[src/rtl/ifetch_queue.sv]
// Instruction fetch front end: single-outstanding imem requests, small FIFO to decode, flush/redirect.
// Optional IFQ_BYPASS_EN: when the FIFO is empty, a kept response is forwarded to decode in the same cycle.
module ifetch_queue #(
  parameter int unsigned        DEPTH    = 4,
  parameter int unsigned        ADDR_W   = 32,
  parameter int unsigned        DATA_W   = 32,
  parameter logic [ADDR_W-1:0]  RESET_PC = '0
) (
  input  logic              clock,
  input  logic              reset,
  input  logic              redirect_valid,
  input  logic [ADDR_W-1:0] redirect_pc,
  output logic              imem_req,
  output logic [ADDR_W-1:0] imem_addr,
  input  logic              imem_rvalid,
  input  logic [DATA_W-1:0] imem_rdata,
  output logic              out_valid,
  output logic [DATA_W-1:0] out_instr,
  output logic [ADDR_W-1:0] out_pc,
  input  logic              out_ready
);

  localparam int unsigned PTR_W = $clog2(DEPTH);
  localparam int unsigned CNT_W = PTR_W + 1;
  localparam logic [CNT_W-1:0] FULL_CNT = CNT_W'(DEPTH);

  typedef enum logic [1:0] {IDLE, REQ, DROP} state_t;

  state_t            state;
  logic [ADDR_W-1:0] fetch_pc;
  logic [ADDR_W-1:0] req_pc;
  logic [PTR_W-1:0]  wr_ptr;
  logic [PTR_W-1:0]  rd_ptr;
  logic [CNT_W-1:0]  count;

  logic [DATA_W-1:0] mem_instr [DEPTH];
  logic [ADDR_W-1:0] mem_pc    [DEPTH];

  logic fifo_empty;
  logic fifo_full;
  logic req_fire;
  logic byp;
  logic push;
  logic pop;
  logic redirect_pc_unused;

  assign redirect_pc_unused = ^redirect_pc[1:0];

  always_comb begin
    fifo_empty = (count == '0);
    fifo_full  = (count == FULL_CNT);
    req_fire   = (state == IDLE) && !fifo_full && !redirect_valid && !reset;
`ifdef IFQ_BYPASS_EN
    byp        = fifo_empty && (state == REQ) && imem_rvalid && !redirect_valid && !reset;
`else
    byp        = 1'b0;
`endif
    pop        = !fifo_empty && out_ready && !redirect_valid && !reset;
    // A bypassed word taken by decode this cycle never enters the FIFO.
    push       = (state == REQ) && imem_rvalid && !redirect_valid && !reset && !(byp && out_ready);

    imem_req   = req_fire;
    imem_addr  = fetch_pc;
    out_valid  = !fifo_empty || byp;
    out_instr  = byp ? imem_rdata : mem_instr[rd_ptr];
    out_pc     = byp ? req_pc     : mem_pc[rd_ptr];
  end

  always_ff @(posedge clock) begin
    if (push) begin
      mem_instr[wr_ptr] <= imem_rdata;
      mem_pc[wr_ptr]    <= req_pc;
    end
  end

  always_ff @(posedge clock) begin
    if (reset) begin
      state    <= IDLE;
      fetch_pc <= RESET_PC;
      req_pc   <= '0;
      wr_ptr   <= '0;
      rd_ptr   <= '0;
      count    <= '0;
    end else if (redirect_valid) begin
      fetch_pc <= {redirect_pc[ADDR_W-1:2], 2'b00};
      wr_ptr   <= '0;
      rd_ptr   <= '0;
      count    <= '0;
      // An outstanding request whose data has not yet arrived must be dropped.
      case (state)
        IDLE:    state <= IDLE;
        REQ,
        DROP:    state <= imem_rvalid ? IDLE : DROP;
        default: state <= IDLE;
      endcase
    end else begin
      case (state)
        IDLE: begin
          if (req_fire) begin
            req_pc   <= fetch_pc;
            fetch_pc <= fetch_pc + ADDR_W'(4);
            state    <= REQ;
          end
        end
        REQ:     if (imem_rvalid) state <= IDLE;
        DROP:    if (imem_rvalid) state <= IDLE;
        default: state <= IDLE;
      endcase

      if (push) wr_ptr <= wr_ptr + PTR_W'(1);
      if (pop)  rd_ptr <= rd_ptr + PTR_W'(1);

      case ({push, pop})
        2'b10:   count <= count + CNT_W'(1);
        2'b01:   count <= count - CNT_W'(1);
        default: count <= count;
      endcase
    end
  end

endmodule
[config.mk]
export PLATFORM = ihp-sg13g2
export DESIGN_NAME = ifetch_queue
export DESIGN_NICKNAME = d
export VERILOG_FILES = /design/src/rtl/ifetch_queue.sv
export SDC_FILE = /design/constraint.sdc
export NUM_CORES = 1
export LEC_CHECK = 0
export BUFFER_PORTS_ARGS = -buffer_cell sg13g2_buf_1
export CAP_MARGIN = 20
export CORE_ASPECT_RATIO = 2
export CORE_MARGIN = 20
export CORE_UTILIZATION = 36
export CTS_CLUSTER_DIAMETER = 150
export CTS_CLUSTER_SIZE = 6
export DETAILED_ROUTE_END_ITERATION = 10
export PLACE_DENSITY = 0.53
export SYNTH_ARGS = -nofsm -noshare
export SYNTH_HDL_FRONTEND = slang
export SYNTH_SLANG_ARGS = --single-unit
[constraint.sdc]
create_clock -name clock -period 1.15 [get_ports clock]
set_input_delay 0.1725 -clock clock [delete_from_list [all_inputs] [get_ports clock]]
set_output_delay 0.1725 -clock clock [all_outputs]
set_load 0.005 [all_outputs]
# ---- Word level (Yosys, flattened, before mapping)
# Memories as Yosys holds them, arrays and structs flattened. A register that Yosys moved wholly into a read port is not among the register bits.
# Index checks and enable logic that the tools add are counted.
dict set report totals {
  n_memories 2
  input_bits 69
  mem_bits_rw 256
  ff_bits 73
}
dict set report classes {
  add_sub_neg 5
  reduce_logical 24
  muxes 16
  n_bitwise 1
  n_eq_ne 7
}
# memory depth word_bits read_ports rd_clocked_by_memory_dff write_ports line
set mem_list {}
lappend mem_list {mem_instr 4 32 1 1 1 36} ;# logic [DATA_W-1:0] mem_instr [DEPTH];
lappend mem_list {mem_pc 4 32 1 1 1 37} ;# logic [ADDR_W-1:0] mem_pc [DEPTH];
# op n
set ops {}
lappend ops {{$mux W32} 3}
lappend ops {{$add A32 B3 Y32 const B} 1}
lappend ops {{$mux W2} 9}
lappend ops {{$logic_and A1 B1 Y1} 9}
lappend ops {{$pmux W3 S2} 1}
lappend ops {{$reduce_and A2 Y1} 3}
lappend ops {{$reduce_bool A2 Y1} 3}
lappend ops {{$add A2 B1 Y2 const B} 2}
lappend ops {{$eq A2 B1 Y1 const B} 2}
lappend ops {{$eq A2 B2 Y1 const B} 2}
lappend ops {{$logic_not A1 Y1} 4}
lappend ops {{$pmux W2 S2} 1}
lappend ops {{$reduce_or A2 Y1} 2}
lappend ops {{$add A3 B1 Y3 const B} 1}
lappend ops {{$eq A3 B3 Y1 const B} 1}
lappend ops {{$logic_not A3 Y1} 1}
lappend ops {{$ne A3 B1 Y1 const B} 1}
lappend ops {{$ne A3 B3 Y1 const B} 1}
lappend ops {{$reduce_and A3 Y1} 1}
lappend ops {{$sub A3 B1 Y3 const B} 1}
lappend ops {{$logic_not A2 Y1} 1}
lappend ops {{$mux W1} 2}
lappend ops {{$not A1 Y1} 1}

# ---- Logic depth before layout (Yosys ltp)
# Gate-level depths: netlist (run 1).
dict set report logic_depth {
  word_depth 8
  depth_mapped 9
  ltp_nobuf 6
}

# ---- Worst setup path after synthesis (run 1)
# OpenSTA, ideal clock, no wires.
dict set report synth_timing {
  path_type {reg-to-reg}
  startpoint {register fetch_pc[4], in the netlist imem_addr[4]}
  endpoint {register fetch_pc[30], in the netlist imem_addr[30]}
  stages_incl_launch_ff 9
  period_less_slack_ps 1222
  slack_ps -72
  t_arrival_ps 1100
  setup_time_ps 122
  n_path_buf 3
  cell_sequence {dfrbpq_1 > buf_8 > nand4_1 > nor4_2 > buf_8 > buf_8 > nand4_1 > xnor2_1 > a21oi_2}
}
dict set report synth_between {
  elab_chain_len 4
}
# item line
set synth_lines {}
lappend synth_lines {{start, declared} 30} ;# logic [ADDR_W-1:0] fetch_pc;
lappend synth_lines {{start signal, assigned} 85} ;# fetch_pc <= {redirect_pc[ADDR_W-1:2], 2'b00};
lappend synth_lines {{start signal, assigned} 101} ;# fetch_pc <= fetch_pc + ADDR_W'(4);
lappend synth_lines {{$add A32 B3 Y32} 101}
lappend synth_lines {{$mux W32} 99} ;# if (req_fire) begin
lappend synth_lines {{$mux W32} 97} ;# case (state)
lappend synth_lines {{$mux W32} 84} ;# end else if (redirect_valid) begin
# No other way between the ends. The select of a mux whose other input is x is not followed.
# A chain may end at the register's enable or synchronous reset.

# ---- Worst setup path after layout (run 1)
dict set report layout_timing {
  startpoint {register fetch_pc[5], in the netlist imem_addr[5]}
  endpoint {register fetch_pc[30], in the netlist imem_addr[30]}
}
# Same word-level chain as after synthesis.

==> reports/results.ini, run 1 <==
[critical_path]
critical-path-top-cell-by-count = nand4_1
worst-setup-path-type = register to register
path_max_fanout = 6
regToRegSetupSlack_ns = -0.18
cpMaxStageDelayCell = dfrbpq_2
critPathCaptureType = register
launching_element_type_of_the_critical_path = register
cpPeakStageDelay_ns = 0.20
crit_arrival_ns = 1.48
crit_path_cell_trace = nand4_1 > buf_2 > nor4_2 > buf_8 > buf_16 > buf_1 > nand4_1 > xnor2_1 > a21oi_2
worst_ep_required_time_ns = 1.31

[final_layout]
post-route-util_pct = 51.6
final_net_count = 1813
most_frequent_standard_cell_in_the_layout_excluding_fill_and_tap_cells = tiehi
final_cells = 1746
fillers = 3901
layout-area-overhead-vs-synth_pct = 41.4
layout-drive-gt1-share_pct = 19.1
ant_diodes = 0
most_frequent_cells_in_the_layout = tiehi, dfrbpq_1, mux2_1
finalInstanceArea_sq_mm = 0.0379

[placed_design]
final_gp_congestion = 0.531
post-dp-hpwl_mm = 39.5
area_post_placement_sq_mm = 0.0316
portBuffers = 160
placedCellCount = 1623

[timing]
maxSlewViolCount = 0
timing.final.crit_share_pct = 115
final.setup_skew_ns = 0.00766
fanout_violations = 0
slew_headroom_pct = 90.5
hold-worst-slack_ns = 0.0611
finalCriticalPeriod_ns = 1.33
fmax_mhz = 753
rsz0062_at_grt = true
final-hold-violation-count = 0
setup_viol = 305
postLayoutSetupSlackWorst_ns = -0.177
tightestPinTransition_ns = 0.238

[status]
status = complete, but fails checks
failed_checks = setup timing

[power_and_ir_drop]
total_power_consumption_of_the_routed_design_w = 0.0293
power_density_relative_to_cell_area_mw_per_mm2 = 773
cellLeakagePower_nw = 2570
vdd_drop_max_mv = 18.3

[clocking]
cts-hold-fix-buffers = 0
clock-root-buffer = buf_16
cts.htree.levels = 3
maximum_root_to_sink_buffer_count = 3
clock_sink_count = 319
clock_latency_ns = 0.28
cts-buffers-inserted = 63
tritoncts_clock_tree = done
clock_transition_time_at_the_flip_flop_clock_pins_of_the_worst_setup_and_hold_paths_ns = 0.03

[die]
die_height_um = 426
placementRows = 101
die-width_um = 233
ioPinCount = 167
placeableCoreArea_sq_mm = 0.0735
dieArea_sq_mm = 0.0992
initial_utilization_pct = 36.5
tapcell.inserted = 0

[synth]
synth.ff_latch_count = 319
synth.yosys.warnings = 1
average_footprint_of_a_synthesized_cell_sq_um = 25.8
synth_area_sq_mm = 0.0268
ys_types = 38
synth.yosys.seq_area_share_pct = 58.3
synthCells = 1038

[routing]
vias_per_cell = 5.51
drt_first_pass_iters = 4
detailroute.via_count = 9618
drt_iter0_drc = 452
detail_route.wl_per_cell_um = 30.4
drc_errors = 0
detail-route-antenna-nets = 0
wl_mm = 53.1

[grt]
grt_antenna_before_repair = 0
gr-total-overflow = 0
grt_max_degree = 9
grt_pass1_vias = 10600
grt_first_pass_wirelength_mm = 79.8
grtUsageTotal_pct = 7.00

[job]
drv.max_cap_violation_count = 0

[hold_path]
timing.hold.worst.class = input pin to register

## flip-flops by register name, indices dropped and copies added, names as in the netlist, named ones only
signal / cells
mem_instr: 128
mem_pc: 120
imem_addr: 30
req_pc: 30
count: 3
rd_ptr: 2
state: 2
wr_ptr: 2
## final timing paths
path / from / depth (start not counted) / endpoint
setup reg to reg: imem_addr[5]$_SDFFE_PP0P_ / 9 / imem_addr[30]$_SDFFE_PP0P_
setup / recovery: imem_addr[5]$_SDFFE_PP0P_ / 9 / imem_addr[30]$_SDFFE_PP0P_
hold reg to reg: mem_instr[2][20]$_DFFE_PP_ / 1 / mem_instr[2][20]$_DFFE_PP_
hold / removal: redirect_pc[22] / 3 / imem_addr[22]$_SDFFE_PP0P_
## cell families after synthesis
logic type	share of synthesized area, %
xor+xnor	1.25
other cells	0.0541
buf+inv	4.89
mux	26.1
flops	58.3
simple gates	5.95
compound gates	3.41
## power breakdown
group / switching [W] / total [W] / internal, W
Clock: 0.00366 / 0.0119 / 0.00820
Sequential: 0.000164 / 0.0158 / 0.0156
Combinational: 0.000723 / 0.00166 / 0.000936
Total: 0.00454 / 0.0293 / 0.0248
## Yosys cell counts
library cell / count / area (sq um)
buf_1: 31 / 225
nor2b_1: 3 / 27.2
buf_4: 15 / 218
buf_8: 30 / 708
a21o_1: 2 / 25.4
mux2_2: 1 / 20.0
nand3b_1: 3 / 38.1
nand2b_1: 1 / 9.07
tielo: 1 / 7.26
inv_8: 1 / 18.1
buf_2: 11 / 99.8
or2_1: 2 / 18.1
a22oi_1: 7 / 75.9
nand2_1: 88 / 639
nor2_2: 3 / 32.7
mux2_1: 255 / 4630
nor4_1: 6 / 65.3
and4_2: 1 / 16.3
nor3_1: 11 / 99.8
and3_1: 4 / 50.8
or4_1: 1 / 14.5
nand3_1: 12 / 109
nor2_1: 22 / 160
tiehi: 1 / 7.26
mux4_1: 62 / 2360
a21oi_1: 57 / 517
nor3_2: 1 / 16.3
a21oi_2: 2 / 29.0
inv_1: 8 / 43.5
and2_1: 7 / 63.5
xnor2_1: 5 / 72.6
a221oi_1: 4 / 58.1
nor4_2: 1 / 21.8
nand4_1: 17 / 185
and4_1: 2 / 29.0
dfrbpq_1: 319 / 15600
xor2_1: 18 / 261
o21ai_1: 23 / 209
## stage by stage
step / setup slack [ns] / TNS [ns]
global placement: -0.236 / -32.56
finish: -0.177 / -20.56
floorplan: -0.0241 / -0.0392
CTS: -0.186 / -25.57
global route: -0.256 / -48.27
detailed placement: -0.236 / -34.00
## worst max-delay path: cells and delay by family (launching register included)
kind	cells	cell delay [ns]
DFF	1	0.20
buffers and inverters	4	0.40
xor gates and xnor gates	1	0.13
and+or+nand+nor	3	0.39
AOI/OAI and AO/OA	1	0.06
## final cells by class
cell class	count	area [sq um]	share of cell area, %
Sequential cell	319	15600	41.3
Multi-Input combinational cell	621	10100	26.7
Timing Repair Buffer	407	6780	17.9
Clock buffer	65	2950	7.78
Tie cell	323	2340	6.19
Inverter	9	61.7	0.163
Clock inverter	2	16.3	0.0431
## what timing repair did
item | CTS | global route
setup buffers | 36 | 26
gates resized for setup | 183 | 130
setup endpoints to repair | 343 | 370
pin swaps | 39 | 34
## per-layer routing
| layer | part of all wire, % | track usage [%] | up-vias | routed length (um) |
|---|---|---|---|---|
| Metal2 | 58 | 18.2 | 4318 | 30600 |
| Metal5 | 0 | 0 | - | 0 |
| Metal4 | 1.0 | 0.0822 | 0 | 537 |
| Metal1 | - | - | 5209 | - |
| Metal3 | 41 | 10.5 | 91 | 21900 |
(Power assumes the default switching activity.)
==> run 2, diff against run 1 <==
--- a/config.mk
+++ b/config.mk
@@ -5,6 +5,7 @@
 export SDC_FILE = /design/constraint.sdc
 export NUM_CORES = 1
 export LEC_CHECK = 0
+export ABC_AREA = 1
 export BUFFER_PORTS_ARGS = -buffer_cell sg13g2_buf_1
 export CAP_MARGIN = 20
 export CORE_ASPECT_RATIO = 2
@@ -17,3 +18,4 @@
 export SYNTH_ARGS = -nofsm -noshare
 export SYNTH_HDL_FRONTEND = slang
 export SYNTH_SLANG_ARGS = --single-unit
+export TNS_END_PERCENT = 20
==> run 2 against run 1 <==
The flow still finishes with violations (setup timing). Clock power barely moved. Sequential power is essentially flat. Via count is 33% higher. Critical path type unchanged. Final cell count grew 38%. Synthesized cell count up 56%. Non-clock buffer count is 111 higher. Area after synthesis shrank 1.9%.
==> reports/results.ini, run 2 <==
[timing]
tightestPinTransition_ns = 0.213
fmax_mhz = 543
setup_viol = 89
maxSlewViolCount = 0
rsz0062_at_grt = true
postLayoutSetupSlackWorst_ns = -0.691
finalCriticalPeriod_ns = 1.84
setup_total_negative_slack_ns = -14.96
final-hold-violation-count = 0
final.setup_skew_ns = 0.00699
fanout_violations = 0
timing.final.crit_share_pct = 160
slew_headroom_pct = 91.5

[critical_path]
cpMaxStageDelayCell = dfrbpq_2
cp_num_cells = 15
worst_ep_required_time_ns = 1.30
critical_path.n_buffers_inverters = 3
timing.critical_path.max_delay_family = simple AND/OR/NAND/NOR gates
worst_r2r_endpoint = imem_addr[31]$_SDFFE_PP0P_
crit_path_cell_trace = nand2_2 > nor3_2 > nand4_1 > buf_2 > nor3_2 > nand4_1 > buf_2 > nor3_2 > nand4_1 > buf_4 > nor3_2 > nand3_1 > nand2b_1 > nand3_1 > a21oi_2
worst-setup-path-type = register to register
reg2reg_depth = 15
regToRegStartpoint = imem_addr[3]$_SDFFE_PP0P_
crit_arrival_ns = 2.00
cpPeakStageDelay_ns = 0.19
launching_element_type_of_the_critical_path = register
regToRegSetupSlack_ns = -0.69
critPathCaptureType = register
critical-path-top-cell-by-count = nor3_2
path_max_fanout = 5

[placed_design]
final_gp_congestion = 0.530
placedCellCount = 2283
post-dp-hpwl_mm = 43.9
portBuffers = 160

[die]
placeableCoreArea_sq_mm = 0.0720
placementRows = 100
dieArea_sq_mm = 0.0975
initial_utilization_pct = 36.5
die-width_um = 231
tapcell.inserted = 0
die_height_um = 422
ioPinCount = 167

[status]
failed_checks = setup timing
status = complete, but fails checks

[clocking]
tritoncts_clock_tree = done
maximum_root_to_sink_buffer_count = 3
cts.htree.levels = 3
clock_sink_count = 319
clock_latency_ns = 0.28
cts-buffers-inserted = 63
clock_transition_time_at_the_flip_flop_clock_pins_of_the_worst_setup_and_hold_paths_ns = 0.02
clock-root-buffer = buf_16

[routing]
highest_layer = Metal4
detail_route.wl_per_cell_um = 24.3
detail-route-antenna-nets = 0
dr_wl_metal3_mm = 23.0
wl_metal4_um = 674
detailroute.via_count = 12800
drc_errors = 0
drt_iter0_drc = 474
drt_first_pass_iters = 4
wl_metal2_mm = 34.7
wl_mm = 58.4
vias_per_cell = 5.31

[synth]
netlist.top_cell.by_area = dfrbpq_1
yosys.cell_count.top_type = nand2_1
synthCells = 1616
synth_top_flop_cell = dfrbpq_1
ys_types = 28
yosys.area.top_type_share_pct = 59.5
synth_top_cells_by_area = dfrbpq_1, nand2_1, o21ai_1, a21oi_1, a22oi_1
synth.ff_latch_count = 319
average_footprint_of_a_synthesized_cell_sq_um = 16.3
synth_area_sq_mm = 0.0263
synth.yosys.seq_area_share_pct = 59.5
synth.yosys.warnings = 1
yosys-top-cells-count = nand2_1, dfrbpq_1, o21ai_1

[hold_path]
timing.hold.worst.start = redirect_pc[2]
hold_path_end = imem_addr[2]$_SDFFE_PP0P_
holdPathStages = 3
timing.hold.worst.class = input pin to register

[final_layout]
number_of_flip_flops_in_the_largest_register = 128
most_frequent_cells_in_the_layout = tiehi, dfrbpq_1, nand2_1
final_net_count = 2463
most_flops_register = mem_instr
layout-drive-gt1-share_pct = 22.6
ant_diodes = 0
biggestRegsByFlops = mem_instr x128, mem_pc x120
final_cells = 2402
most_frequent_standard_cell_in_the_layout_excluding_fill_and_tap_cells = tiehi
layout-area-overhead-vs-synth_pct = 48.4

[grt]
gr-total-overflow = 0
grt_max_degree = 9
grt_pass1_vias = 13100
grtUsageTotal_pct = 7.89
grt_first_pass_wirelength_mm = 90.2
grt_antenna_before_repair = 0

[power_and_ir_drop]
power_density_relative_to_cell_area_mw_per_mm2 = 752
cellLeakagePower_nw = 2350
vdd_drop_max_mv = 17.5

[job]
drv.max_cap_violation_count = 0

run 2: cell count changes in the layout (fill, tap and decap cells not counted), moves of 62 or more:
cell and change:
o21ai_1 +262, mux2_1 -255, nand2_1 +243, inv_1 +86, a22oi_1 +83, a21oi_1 +82
nand2_2 +73, mux4_1 -62
run 2: logic make-up after synthesis:
family | after synthesis | share of synthesized area (%)
XOR/XNOR | 3 | 0.166
buffers and inverters | 232 | 5.78
flip-flops | 319 | 59.5
AO/OA/AOI/OAI | 569 | 20.3
AND/OR/NAND/NOR | 491 | 14.2
other | 2 | 0.0552
run 2: per-layer routing:
metal | global-route usage, % | up-vias
Metal1 | - | 6993
Metal2 | 21.5 | 5658
Metal3 | 11.1 | 111
Metal4 | 0.0760 | 0
Metal5 | 0 | -
run 2: power by group:
part	total (W)	internal (W)	switching (W)
Clock	0.0120	0.00826	0.00374
Combinational	0.00151	0.000655	0.000856
Sequential	0.0158	0.0156	0.000156
run 2: area by class of cell:
| class | count | area [sq um] |
|---|---|---|
| Tie cell | 323 | 2340 |
| Fill cell | 4019 | 33000 |
| Sequential cell | 319 | 15600 |
| Multi-Input combinational cell | 1063 | 9920 |
| Inverter | 106 | 621 |
| Clock inverter | 2 | 16.3 |
| Timing Repair Buffer | 518 | 7470 |
| Clock buffer | 71 | 2990 |
run 2: what timing repair did:
item / in CTS / in global routing
resized for setup: 340 / 153
hold buffers: 0 / 0
pin swaps: 65 / 56
setup buffers: 48 / 12
endpoints found under the setup margin: 346 / 370
run 2: through the flow:
step / instance area (sq um) / util, % / worst slack [ns] / hold WS [ns] / power (W)
finish: 39000 / 54.1 / -0.691 / 0.103 / 0.0293
detailed placement: 32400 / 44.9 / -0.706 / 0.280 / 0.0172
global route: 39000 / 54.1 / -0.876 / 0.0550 / 0.0301
CTS: 38100 / 52.9 / -0.703 / 0.0640 / 0.0294
floorplan: 28600 / - / -0.660 / 0.268 / 0.0166
global placement: 32400 / 44.9 / -0.705 / 0.275 / 0.0172
run 2: how the worst max path moves through the flow:
| stage | slack [ns] | endpoint | start |
|---|---|---|---|
| finish | -0.69 | imem_addr[31]$_SDFFE_PP0P_ | imem_addr[3]$_SDFFE_PP0P_ |
| CTS | -0.70 | imem_addr[31]$_SDFFE_PP0P_ | imem_addr[3]$_SDFFE_PP0P_ |
| floorplan | -0.66 | imem_addr[31]$_SDFFE_PP0P_ | imem_addr[3]$_SDFFE_PP0P_ |
| global route | -0.88 | imem_addr[30]$_SDFFE_PP0P_ | imem_addr[3]$_SDFFE_PP0P_ |
| global placement | -0.70 | imem_addr[31]$_SDFFE_PP0P_ | imem_addr[4]$_SDFFE_PP0P_ |
| detailed placement | -0.71 | imem_addr[28]$_SDFFE_PP0P_ | imem_addr[3]$_SDFFE_PP0P_ |
run 2: worst register-to-register path, stage by stage (launching register included):
cell and delay (ns):
dfrbpq_2 0.19, nand2_2 0.06, nor3_2 0.09, nand4_1 0.10
buf_2 0.11, nor3_2 0.09, nand4_1 0.11, buf_2 0.11
nor3_2 0.11, nand4_1 0.14, buf_4 0.12, nor3_2 0.14
nand3_1 0.13, nand2b_1 0.06, nand3_1 0.09, a21oi_2 0.07
==> run 3, diff against run 2 <==
--- a/config.mk
+++ b/config.mk
@@ -14,6 +14,7 @@
 export CTS_CLUSTER_DIAMETER = 150
 export CTS_CLUSTER_SIZE = 6
 export DETAILED_ROUTE_END_ITERATION = 10
+export MAX_ROUTING_LAYER = Metal4
 export PLACE_DENSITY = 0.53
 export SYNTH_ARGS = -nofsm -noshare
 export SYNTH_HDL_FRONTEND = slang
==> run 3 against run 2 <==
The flow still finishes with violations (setup timing). Final cell count is the same. Sequential power barely moved. Combinational power about the same. Die area did not move. Worst setup slack worse by 0.0052 ns. Count of clock-buffer cells in the layout stayed put. First-iteration DRC count grew 0.63%. Critical path type unchanged. Critical endpoint unchanged. Largest power group unchanged.
==> reports/results.ini, run 3 (synthesized netlist as in run 2, its figures left out) <==
[status]
status = complete, but fails checks
failed_checks = setup timing

[clocking]
cts-hold-fix-buffers = 0
clock_latency_ns = 0.28
maximum_root_to_sink_buffer_count = 3
cts.htree.levels = 3
clock-root-buffer = buf_16
cts-buffers-inserted = 63
tritoncts_clock_tree = done
clock_sink_count = 319
clock_transition_time_at_the_flip_flop_clock_pins_of_the_worst_setup_and_hold_paths_ns = 0.02

[critical_path]
crit_arrival_ns = 2.00
timing.critical_path.max_delay_family = simple AND/OR/NAND/NOR gates
cpPeakStageDelay_ns = 0.19
crit_path_cell_trace = nand2_2 > nor3_2 > nand4_1 > buf_2 > nor3_2 > nand4_1 > buf_2 > nor3_2 > nand4_1 > buf_4 > nor3_2 > nand3_1 > nand2b_1 > nand3_1 > a21oi_2
worst_r2r_endpoint = imem_addr[31]$_SDFFE_PP0P_
cpMaxStageDelayCell = dfrbpq_2
path_max_fanout = 5
regToRegSetupSlack_ns = -0.70
cp_num_cells = 15
launching_element_type_of_the_critical_path = register
reg2reg_depth = 15
worst_ep_required_time_ns = 1.30
critical_path.n_buffers_inverters = 3
worst-setup-path-type = register to register
critical-path-top-cell-by-count = nor3_2
critPathCaptureType = register
regToRegStartpoint = imem_addr[3]$_SDFFE_PP0P_

[final_layout]
fillers = 4020
number_of_flip_flops_in_the_largest_register = 128
layout-drive-gt1-share_pct = 22.6
most_frequent_standard_cell_in_the_layout_excluding_fill_and_tap_cells = tiehi
ant_diodes = 0
biggestRegsByFlops = mem_instr x128, mem_pc x120
most_flops_register = mem_instr
most_frequent_cells_in_the_layout = tiehi, dfrbpq_1, nand2_1
layout-area-overhead-vs-synth_pct = 48.0
final_net_count = 2463

[routing]
wl_mm = 58.3
drc_errors = 0
detail_route.wl_per_cell_um = 24.3
vias_per_cell = 5.32
detail-route-antenna-nets = 0
detailroute.via_count = 12800
drt_first_pass_iters = 5
drt_iter0_drc = 477

[timing]
postLayoutSetupSlackWorst_ns = -0.696
timing.final.crit_share_pct = 161
slew_headroom_pct = 91.7
final.setup_skew_ns = 0.00787
fmax_mhz = 542
rsz0062_at_grt = true
tightestPinTransition_ns = 0.209
finalCriticalPeriod_ns = 1.85
setup_viol = 89
maxSlewViolCount = 0
fanout_violations = 0
setup_total_negative_slack_ns = -15.11
final-hold-violation-count = 0

[hold_path]
timing.hold.worst.start = redirect_pc[2]
holdPathStages = 3
hold_path_end = imem_addr[2]$_SDFFE_PP0P_
timing.hold.worst.class = input pin to register

[die]
ioPinCount = 167
die-width_um = 231
initial_utilization_pct = 36.5
placementRows = 100
dieArea_sq_mm = 0.0975
tapcell.inserted = 0
die_height_um = 422
placeableCoreArea_sq_mm = 0.0720

[power_and_ir_drop]
cellLeakagePower_nw = 2350
power_density_relative_to_cell_area_mw_per_mm2 = 753
total_power_consumption_of_the_routed_design_w = 0.0293
vdd_drop_max_mv = 17.6

[grt]
grt_pass1_vias = 13200
grt_antenna_before_repair = 0
grt_first_pass_wirelength_mm = 90.4
gr-total-overflow = 0
grt_max_degree = 9
grtUsageTotal_pct = 10.9

[placed_design]
post-dp-hpwl_mm = 43.9
place_ws_ns = -0.706
portBuffers = 160
final_gp_congestion = 0.658

[job]
drv.max_cap_violation_count = 0

[run 3: stage by stage]
step | util (%) | hold WS [ns] | instance area [sq um] | std cells
4_1_cts | 52.9 | 0.0640 | 38100 | 2402
3_5_place_dp | 44.9 | 0.280 | 32400 | 2283
6_report | 54.0 | 0.104 | 38900 | 2402
3_3_place_gp | 44.9 | 0.275 | 32400 | 2283
5_1_grt | 54.0 | 0.0520 | 38900 | 2402
2_1_floorplan | - | 0.268 | 28600 | 1937
[run 3: final cells by class]
type	count	area (sq um)	area share (%)
inverter	106	621	1.59
multi-input combinational	1063	9920	25.5
tie	323	2340	6.02
clock buffer	71	2990	7.69
clock inverter	2	16.3	0.0420
sequential	319	15600	40.2
timing repair buffer	518	7390	19.0
[run 3: power breakdown]
| part | internal, W | switching (W) |
|---|---|---|
| clock | 0.00826 | 0.00375 |
| combinational | 0.000647 | 0.000853 |
| sequential | 0.0156 | 0.000157 |
[run 3: what timing repair did]
item	4_1_cts	5_1_grt
gates resized for setup	340	150
pin swaps	65	55
setup endpoints to repair	346	370
setup buffers	48	12
[run 3: worst max path at each step]
| stage | to | slack (ns) | startpoint |
|---|---|---|---|
| after floorplan | imem_addr[31]$_SDFFE_PP0P_ | -0.66 | imem_addr[3]$_SDFFE_PP0P_ |
| after global placement | imem_addr[31]$_SDFFE_PP0P_ | -0.70 | imem_addr[4]$_SDFFE_PP0P_ |
| after detailed placement | imem_addr[28]$_SDFFE_PP0P_ | -0.71 | imem_addr[3]$_SDFFE_PP0P_ |
| after CTS | imem_addr[31]$_SDFFE_PP0P_ | -0.70 | imem_addr[3]$_SDFFE_PP0P_ |
| after global routing | imem_addr[30]$_SDFFE_PP0P_ | -0.87 | imem_addr[3]$_SDFFE_PP0P_ |
| final | imem_addr[31]$_SDFFE_PP0P_ | -0.70 | imem_addr[3]$_SDFFE_PP0P_ |
[run 3: metal layers]
layer	track usage [%]	wire length, um	up-vias
Metal1	-	-	6996
Metal2	21.5	34600	5641
Metal3	11.2	22900	138
Metal4	0.0760	792	0
Metal5	-	0	-
[run 3: tightest hold or removal path: stages]
cell and delay (ns):
buf_1 0.06, a21oi_1 0.08, nor2_1 0.04
